==> config.mk <==
export PLATFORM = ihp-sg13g2
export DESIGN_NAME = oam_dma
export DESIGN_NICKNAME = d
export VERILOG_FILES = /design/src/rtl/gb_bus_pkg.sv /design/src/rtl/oam_dma.sv
export SDC_FILE = /design/constraint.sdc
export NUM_CORES = 1
export LEC_CHECK = 0
export BUFFER_PORTS_ARGS = -buffer_cell sg13g2_buf_2
export CORE_MARGIN = 20
export CORE_UTILIZATION = 49
export CTS_CLUSTER_DIAMETER = 60
export DETAILED_ROUTE_END_ITERATION = 8
export PLACE_DENSITY = 0.87
export SLEW_MARGIN = 0
export SYNTH_ARGS = -nofsm -noshare
export SYNTH_HDL_FRONTEND = slang
export SYNTH_SLANG_ARGS = --single-unit
==> constraint.sdc <==
create_clock -name clk -period 1.5 [get_ports clk]
set_clock_uncertainty 0.2 [all_clocks]
set_input_delay 0.3 -clock clk [delete_from_list [all_inputs] [get_ports clk]]
set_output_delay 0.3 -clock clk [all_outputs]
set_load 0.1 [all_outputs]
==> src/rtl/gb_bus_pkg.sv <==
// Shared bus-side constants and types for the Game Boy memory interface blocks.
// Covers the DMA register address, the OAM window, the DMA FSM states and the T-cycle encoding.
package gb_bus_pkg;

    localparam logic [15:0] DMA_REG_ADDR = 16'hFF46;
    localparam logic [15:0] OAM_BASE     = 16'hFE00;
    localparam int unsigned OAM_LEN      = 160;
    localparam logic [7:0]  OAM_LAST     = 8'(OAM_LEN - 1);
    localparam int unsigned START_DELAY  = 1;
    localparam int unsigned DELAY_W      = 2;

    typedef enum logic [1:0] {
        IDLE  = 2'd0,
        START = 2'd1,
        XFER  = 2'd2
    } dma_state_t;

    localparam logic [1:0] T1 = 2'd0;
    localparam logic [1:0] T2 = 2'd1;
    localparam logic [1:0] T3 = 2'd2;
    localparam logic [1:0] T4 = 2'd3;

endpackage

==> src/rtl/oam_dma.sv <==
// OAM DMA engine: copies 160 bytes from {src, 8'h00} into OAM, one byte per M-cycle,
// owning the memory address mux while the copy runs.
module oam_dma
    import gb_bus_pkg::*;
(
    input  logic        clk,
    input  logic        rst,
    input  logic [1:0]  t_cycle,
    input  logic [15:0] cpu_addr,
    input  logic [7:0]  cpu_data,
    input  logic        cpu_wr,
    input  logic        cpu_rd,
    output logic [7:0]  reg_rdata,
    output logic        dma_active,
    output logic [15:0] dma_addr,
    output logic        dma_rd,
    input  logic [7:0]  dma_rdata,
    output logic [7:0]  oam_addr,
    output logic [7:0]  oam_wdata,
    output logic        oam_wr
);

    dma_state_t           state_q, state_d;
    logic [7:0]           src_q, src_d;
    logic [7:0]           idx_q, idx_d;
    logic [DELAY_W-1:0]   delay_q, delay_d;
    logic                 active_q, active_d;
    logic                 rd_q, rd_d;
    logic                 wr_q, wr_d;
    logic [7:0]           oam_addr_q, oam_addr_d;
    logic [7:0]           wdata_q, wdata_d;

    logic                 m_end;
    logic                 trig;
    logic [7:0]           eff_src;

    assign m_end   = (t_cycle == T4);
    assign trig    = m_end && cpu_wr && (cpu_addr == DMA_REG_ADDR);
    // 0xE0-0xFF sources fold onto the WRAM echo so DMA never reads OAM/IO space.
    assign eff_src = (src_q >= 8'hE0) ? (src_q - 8'h20) : src_q;

    always_comb begin
        state_d    = state_q;
        src_d      = src_q;
        idx_d      = idx_q;
        delay_d    = delay_q;
        active_d   = active_q;
        wr_d       = 1'b0;
        oam_addr_d = oam_addr_q;
        wdata_d    = wdata_q;

        case (state_q)
            START: begin
                if (m_end) begin
                    if (delay_q <= DELAY_W'(1)) begin
                        state_d  = XFER;
                        delay_d  = '0;
                        active_d = 1'b1;
                    end else begin
                        delay_d = delay_q - DELAY_W'(1);
                    end
                end
            end
            XFER: begin
                if (t_cycle == T3) begin
                    wdata_d    = dma_rdata;
                    oam_addr_d = idx_q;
                    wr_d       = 1'b1;
                end
                if (m_end) begin
                    if (idx_q == OAM_LAST) begin
                        state_d  = IDLE;
                        active_d = 1'b0;
                    end else begin
                        idx_d = idx_q + 8'd1;
                    end
                end
            end
            default: ;
        endcase

        // A retrigger keeps whatever bus ownership is current, so an interrupted
        // transfer holds the bus straight through the new start delay.
        if (trig) begin
            src_d    = cpu_data;
            idx_d    = '0;
            delay_d  = DELAY_W'(START_DELAY);
            state_d  = START;
            active_d = active_q;
        end

        // Registered strobe: assumes t_cycle advances by one per clock, so the
        // next cycle is T1..T3 unless the current one is T3.
        rd_d = (state_d == XFER) && (t_cycle != T3);
    end

    always_ff @(posedge clk or negedge rst) begin
        if (!rst) begin
            state_q    <= IDLE;
            src_q      <= 8'hFF;
            idx_q      <= '0;
            delay_q    <= '0;
            active_q   <= 1'b0;
            rd_q       <= 1'b0;
            wr_q       <= 1'b0;
            oam_addr_q <= '0;
            wdata_q    <= '0;
        end else begin
            state_q    <= state_d;
            src_q      <= src_d;
            idx_q      <= idx_d;
            delay_q    <= delay_d;
            active_q   <= active_d;
            rd_q       <= rd_d;
            wr_q       <= wr_d;
            oam_addr_q <= oam_addr_d;
            wdata_q    <= wdata_d;
        end
    end

    assign dma_active = active_q;
    assign dma_rd     = rd_q;
    assign oam_wr     = wr_q;
    assign oam_addr   = oam_addr_q;
    assign oam_wdata  = wdata_q;
    // Address only presented while DMA owns the mux; reads as zero otherwise.
    assign dma_addr   = active_q ? {eff_src, idx_q} : 16'h0000;
    assign reg_rdata  = (cpu_rd && (cpu_addr == DMA_REG_ADDR)) ? src_q : 8'h00;

endmodule

==> results by stage, run 1 <==
Worst setup path:
- The worst path arrival time is roughly 1200 ps.
- The worst-path maximum fanout is 8.
- The element type at the critical path start is an input pin.
- The setup slack of the worst register-to-register path is approximately 160 ps.
- The critical path data required time is 1000 ps.
- The endpoint type of the worst setup path is an output pin.
- The type of the worst setup path is in2out.

Clock network:
- The root buffer cell chosen for the clock tree is sg13g2_buf_4.
- The H-tree was split into 3 levels.
- Clock tree synthesis found a total of 39 sinks.
- Clock tree synthesis inserted a total of 9 buffers.
- In this run, post-CTS hold repair placed 0 buffers.
- TritonCTS built the clock tree.
- The maximum buffer depth of the clock tree is 2.
- The clock slew seen by the registers of the worst setup and hold paths is around 40 ps.
- Clock latency on the worst-skew pair, taken at its later pin, is 220 ps.

Finish:
- Counting the fill cells in the layout gives between 200 and 300.
- In the final layout, the share of cells above drive strength 1 is a little over two fifths.
- Leaving out fill and tap cells, the most frequent cells in the layout are 72 x sg13g2_buf_2, 38 x sg13g2_dfrbpq_1, 34 x sg13g2_buf_1, 19 x sg13g2_nor2_2, 16 x sg13g2_mux2_1.
- Once layout is complete, the utilization of the core stands at slightly below 80%.
- Once layout is done, the placed cells without fillers occupy roughly 0.005 mm².
- After the flow finishes, the layout carries non-filler instances totaling 310.
- The relative area change from synthesis to final layout is 49.8%.
- The most common library cell in the layout ignoring fill and taps is sg13g2_buf_2.
- The number of antenna diodes in the final layout is 0.
- The post-layout net count is 343.

Timing:
- The final hold violation count came to 0.
- The final setup slack of the worst path is -155 ps.
- For the final routed database, the setup TNS stands at -1170 ps.
- The number of failing setup endpoints in the final timing report is 8.
- After layout, the minimum clock period comes to 1650 ps.
- The slew of the pin with the lowest slew margin is 345 ps.
- The maximum clock frequency is 0.604 GHz.
- Setup repair after global routing could not meet its margin everywhere.
- The number of max-fanout violations in the final report is 0.
- The post-route fraction of the period consumed by the critical path is 110%.
- Across all hold checks on the routed design, the worst slack comes to about 20 ps.
- The relative slew slack is ~86%.
- The number of pins with negative max-slew slack in the final report was 0.

Detailed routing:
- For this block, the via count after detailed routing is roughly 1700.
- Using the TritonRoute via totals, the vias-per-cell ratio works out to roughly 5.3.
- Dividing the detail-routed wire length by the instance count gives approximately 25 µm.
- Before antenna repair, the detailed router went through 4 iterations.
- The routed design has between 7000 and 8000 µm of wire.
- The detailed router finished its first iteration with 39 violations.
- In the routed design, unresolved DRC markers number 0.
- The count of antenna-violating nets left after detailed routing is 0.

Global route:
- Global routing used slightly below 7% of the available tracks across all layers.
- The pin count of the biggest net entering global routing is 9.
- The via count of the first global-routing pass is roughly 1700.
- The total congestion overflow is 0.
- The first-pass GRT wire length is 11600 µm.
- The initial antenna violation count is 0.

Hold path:
- The path class of the tightest hold or removal check is in2reg.

Floorplan:
- The region available for standard cell placement spans 0.00652 mm².
- The floorplan step set the die width to roughly 120 µm.
- The die covers 0.0151 mm².
- For this design the top-level I/O count stands at 81.
- Once the floorplan was initialized, standard cells occupied about half of the core.
- In this run the vertical extent of the chip is 123 µm.
- The tap cell instance count is 0.
- The cell row count is 21.

Synthesis:
- The cell type with the largest total area after synthesis is sg13g2_dfrbpq_1.
- The flip-flop and latch count after synthesis is 39.
- In this run the cell area of the synthesized design comes to 0.00335 mm².
- The sequential cell area fraction in the yosys report is between 50% and 60%.
- The count of different cell masters after synthesis is 29.
- For this run, the number of Yosys warnings is 1.
- In the post-synthesis netlist, the biggest area contributors are sg13g2_dfrbpq_1 57%, sg13g2_mux2_1 8.7%, sg13g2_nor2_1 6.5%.
- The synthesized netlist net count is about 220.
- The area fraction of the dominant cell type after synthesis is 57.0%.
- Synthesis produced a netlist whose cell count is 180.
- The average instance in the mapped netlist occupies 18.6 µm².

Pwr:
- The ratio of total power to cell area is roughly 760 mW/mm².
- In this run the static leakage power is roughly 140 nW.
- VDD sags by at most slightly above 0.009 V.

Place:
- At the end of routability-driven placement, the weighted congestion stood at 0.575.
- Once detailed placement completed, the half-perimeter wirelength came to around 6000 µm.
- The cell total after placement is about 280.
- Summing all placed instances gives a cell area of around 0.0046 mm².
- Port buffering added 80 buffers.

Outcome:
- The run finished, with violations left.
- The checks that failed: negative setup slack.

Job:
- The tool flagged a number of max-cap violations equal to 0.
Yosys cell counts:
cell	number
sg13g2_and3_1	2
sg13g2_buf_8	1
sg13g2_nand2_2	2
sg13g2_a21oi_1	4
sg13g2_a221oi_1	2
sg13g2_nand3b_1	1
sg13g2_nand3_1	3
sg13g2_nor4_1	3
sg13g2_or2_1	1
sg13g2_nor3_2	1
sg13g2_nand2b_2	1
sg13g2_a21o_1	2
sg13g2_nand2b_1	4
sg13g2_nor2_2	1
sg13g2_buf_2	2
sg13g2_xnor2_1	3
sg13g2_nor4_2	1
sg13g2_nor2_1	30
sg13g2_or3_1	1
sg13g2_o21ai_1	14
sg13g2_mux2_1	16
sg13g2_nand4_1	5
sg13g2_dfrbpq_1	39
sg13g2_nor2b_1	2
sg13g2_and2_1	14
sg13g2_inv_1	6
sg13g2_nor2b_2	2
sg13g2_nor3_1	4
sg13g2_nand2_1	13
layer usage:
| metal | up-vias | wire length (µm) | track usage, % |
|---|---|---|---|
| Metal2 | 717 | 4230 | 18.3 |
| Metal5 | - | 0 | 0 |
| Metal4 | 0 | 196 | 0.278 |
| Metal1 | 905 | - | - |
| Metal3 | 32 | 3190 | 10.3 |
registers in the layout, summed over array words and instances (netlist names):
| name | cells |
|---|---|
| dma_active | 1 |
| dma_rd | 1 |
| src_q | 8 |
| oam_wr | 1 |
| delay_q | 2 |
| oam_addr | 8 |
| idx_q | 8 |
| state_q | 2 |
| oam_wdata | 8 |
where the power goes:
part / total, mW / internal [mW] / switching, mW
sequential: 1.82 / 1.70 / 0.119
clock: 0.489 / 0.266 / 0.223
combinational: 1.51 / 0.366 / 1.14
total: 3.82 / 2.34 / 1.49
path summary, 6_finish.rpt:
check / startpoint / end / cells after the start
max: cpu_addr[10] / reg_rdata[4] / 8
min: cpu_data[2] / src_q[2] / 2
max reg2reg: idx_q[0] / idx_q[3] / 5
min reg2reg: delay_q[0] / delay_q[0] / 2
max in group asynchronous: rst / oam_wdata[2] / 3
min in group asynchronous: rst / idx_q[4] / 1
repair_timing:
action	CTS	global route
endpoints found under the setup margin	8	25
setup buffers	15	5
pin swaps	11	5
gates resized for setup	3	8
cells by family (layout without fill, tap and decap cells):
| family | count (synthesis) | after routing | synth area share [%] |
|---|---|---|---|
| flops | 39 | 39 | 57.0 |
| xor+xnor | 3 | 3 | 1.30 |
| buf+inv | 9 | 139 | 2.22 |
| mux | 16 | 16 | 8.66 |
| compound gates | 22 | 22 | 6.50 |
| simple gates | 91 | 91 | 24.3 |
cell type report:
| class | instances | area, µm² | area share [%] |
|---|---|---|---|
| clock buffers | 15 | 174 | 3.47 |
| clock inverters | 1 | 5.44 | 0.108 |
| inverters | 6 | 34.5 | 0.687 |
| multi-input cells | 132 | 1450 | 28.9 |
| repair buffers | 117 | 1440 | 28.8 |
| flip-flops and latches | 39 | 1910 | 38.1 |
per-stage QoR:
stage | worst slack [ps] | power, mW
floorplan | -224 | 3.00
global route | -214 | 3.96
CTS | -95.9 | 3.85
global placement | -81.7 | 3.33
finish | -155 | 3.82
detailed placement | -118 | 3.35
critical path: stages:
cell            delay [ps]
sg13g2_buf_16           50
sg13g2_nand4_1         170
sg13g2_nor2_2          100
sg13g2_nor2b_2         140
sg13g2_nand2_2          80
sg13g2_buf_8           100
sg13g2_nor2_2          100
sg13g2_buf_16          120
(Power assumes the default switching activity.)
==> run 2, diff against run 1 <==
--- a/config.mk
+++ b/config.mk
@@ -10,6 +10,7 @@
 export CORE_UTILIZATION = 49
 export CTS_CLUSTER_DIAMETER = 60
 export DETAILED_ROUTE_END_ITERATION = 8
+export GPL_TIMING_DRIVEN = 0
 export PLACE_DENSITY = 0.87
 export SLEW_MARGIN = 0
 export SYNTH_ARGS = -nofsm -noshare
==> run 2 against run 1 <==
Net effect: the run still ends with negative setup slack unresolved; flip-flop and latch count did not move; clock-buffer cell count did not move; highest routed layer unchanged; via count up 0.67%; largest power group unchanged; largest cell class unchanged.
==> results by stage, run 2 (synthesis gave the netlist of run 1 again) <==
Outcome:
- The flow ran to the end, but the final reports show violations.
- The final reports fail on negative setup slack.

Place:
- The half-perimeter wire length after placement came to 6230 µm (+4.6%).
- The cell area reported after detailed placement is 0.00423 mm² (-8.6%).
- The cell total after placement was 271 (-3.9%).
- The port buffer count is 80 (unchanged).
- The final weighted congestion in routability-driven placement came to 0.581 (+1.1%).
- The post-placement worst setup slack is -370 ps (-251 ps).

Floorplan:
- The area of the core region is 0.00652 mm² (unchanged).
- The die extent in x was 123 µm (unchanged).
- The initial standard-cell utilization of the core is 51.4% (unchanged).
- The I/O pin total is 81 (unchanged).
- The cell row count was 21 (unchanged).
- The area of the die came to 0.0151 mm² (unchanged).
- The tap cell instance count is 0 (unchanged).
- The vertical die dimension is 123 µm (unchanged).

Global route:
- The via count of the first global-routing pass came to 1702 (-2.6%).
- The total congestion overflow came to 0 (unchanged).
- The first-pass GRT wire length was 12000 µm (+3.4%).
- The initial antenna violation count is 0 (unchanged).
- The Metal2 routing resource usage after global routing is 18.6% (+0.34 points).
- The pin count of the biggest net entering global routing is 9 (unchanged).
- After global routing, the most crowded layer is Metal2.
- The Metal4 usage in global routing was 0% (-0.28 points).
- The Metal3 usage in global routing is 11.5% (+1.2 points).
- The global router's overall resource usage is 7.31% (+0.36 points).

Worst setup path:
- The critical path goes through buf_2 -> nand4_1 -> nor2_1 -> nor2b_2 -> nand2_2 -> buf_4 -> nor2_2 -> buf_8.
- The type of the worst setup path is in2out.
- The count of buffering cells on the critical path with inverters included is 3 (unchanged).
- The worst path arrival time came to 1130 ps (-20 ps).
- The worst-path maximum fanout is 4 (-4).
- Broken down by cell family, the worst path's largest delay share belongs to simple AND/OR/NAND/NOR gates.
- The peak per-stage delay on the critical path is 170 ps (about the same).
- STA classifies the critical path startpoint as an input pin.
- The highest-delay cell along the critical path is sg13g2_nand4_1.
- The critical path data required time is 1000 ps (about the same).
- The setup slack of the worst register-to-register path is 140 ps (-20 ps).
- STA classifies the critical path endpoint as an output pin.

Pwr:
- The leakage dissipation is 150 nW (+8.4%).
- The ratio of total power to cell area is 822 mW/mm² (+8.0%).
- The sum of internal, switching and leakage power is 3.90 mW (+1.9%).
- The peak ir drop on the vdd network is 0.00821 V (-11%).

Timing:
- The slew of the pin with the lowest slew margin is 379 ps (+33.7 ps).
- The number of pins with negative max-slew slack in the final report came to 0 (unchanged).
- The number of failing setup endpoints in the final timing report is 8 (unchanged).
- The time the worst path needs with I/O delays and setup is 1630 ps (-22.0 ps).
- The final hold violation count is 0 (unchanged).
- The relative slew slack is 84.9% (-1.3 points).
- The setup TNS is -1040 ps (+130 ps).
- The final hold slack is 20.0 ps (-0.409 ps).
- The maximum clock frequency came to 0.613 GHz (+1.3%).
- The post-route fraction of the period consumed by the critical path is 109% (-1.5 points).
- Setup repair after global routing could not meet its margin everywhere.
- The number of max-fanout violations in the final report is 0 (unchanged).
- The final setup slack of the worst path is -133 ps (+22.0 ps).

Clock network:
- The number of clock buffers inserted by TritonCTS is 9 (unchanged).
- The total number of clock tree sinks is 39 (unchanged).
- TritonCTS built the clock tree.
- The maximum buffer depth of the clock tree is 2 (unchanged).
- The clock slew seen by the registers of the worst setup and hold paths came to 40 ps (about the same).
- The worst-skew pair later-pin latency came to 220 ps (about the same).
- The clock tree root driver cell is sg13g2_buf_4.
- The number of levels the H-tree was split into is 3 (unchanged).

Detailed routing:
- The DRC violation total after the first TritonRoute iteration was 69 (+77%).
- The detailed-route wire length per cell is 26.8 µm (+9.1%).
- The number of vias after detailed routing is 1665 (+0.67%).
- The detailed-router iteration count before antenna repair was 4 (unchanged).
- The count of antenna-violating nets left after detailed routing is 0 (unchanged).
- The detail-routed via count per cell is 5.61 (+5.1%).
- The final wirelength came to 7970 µm (+4.5%).
- The post-route DRC violation count is 0 (unchanged).

Finish:
- The number of non-filler instances in the completed layout is 297 (-4.2%).
- The relative area change from synthesis to final layout is 41.4%.
- The top cell types in the final layout, fill and taps aside, are 67 x sg13g2_buf_2, 38 x sg13g2_dfrbpq_1, 18 x sg13g2_nor2_2, 18 x sg13g2_buf_4, 18 x sg13g2_buf_1.
- The number of antenna cells inserted is 0 (unchanged).
- The final design instance area without fill is 0.00474 mm² (-5.6%).
- The library cell used most frequently in the layout, excluding fill and tap cells, is sg13g2_buf_2.
- The post-layout net count is 330 (-3.8%).
- The utilization after layout is 72.7% (-4.3 points).
- The share of final-layout standard cells stronger than drive strength 1 is 42.4% (+0.81 points).

Job:
- The number of maximum-capacitance constraint violations is 0 (unchanged).

Hold path:
- The tightest min-delay check is of the in2reg type.
==> run 2: cell types whose count changed in the layout (fill, tap and decap cells not counted), sizes merged <==
| cell | change |
|---|---|
| dlygate4sd3 | +4 |
| buf | -17 |
==> run 2: what timing repair did <==
action	CTS	global route
setup endpoints to repair	24	23
endpoints found under the hold margin	0	4
setup buffers	5	1
resized for setup	28	4
hold buffers	0	4
pin swaps	7	8
==> run 2: path summary, 6_finish.rpt <==
path | to | from | depth (start not counted)
max | reg_rdata[4] | cpu_addr[10] | 8
min in group asynchronous | oam_addr[1] | rst | 2
max in group asynchronous | oam_wdata[1] | rst | 3
max reg2reg | oam_wdata[0] | state_q[0] | 5
min reg2reg | oam_addr[6] | oam_addr[6] | 1
min | src_q[3] | cpu_data[3] | 2
==> run 2: power by group <==
group          switching, mW  internal, mW
registers              0.117          1.70
clock network          0.234         0.266
logic                   1.16         0.411
==> run 2: layout make-up <==
| cell class | count | area, µm² |
|---|---|---|
| Clock inverter | 1 | 5.44 |
| Multi-Input combinational cell | 132 | 1440 |
| Clock buffer | 15 | 174 |
| Inverter | 6 | 34.5 |
| Timing Repair Buffer | 101 | 1130 |
| Fill cell | 298 | 1780 |
| Sequential cell | 39 | 1910 |
| Buffer | 3 | 41.7 |
==> run 2: metal layers <==
metal   vias up  routed length (µm)
Metal4        0                 178
Metal5        -                   0
Metal3       34                3450
Metal2      751                4340
Metal1      880                   -
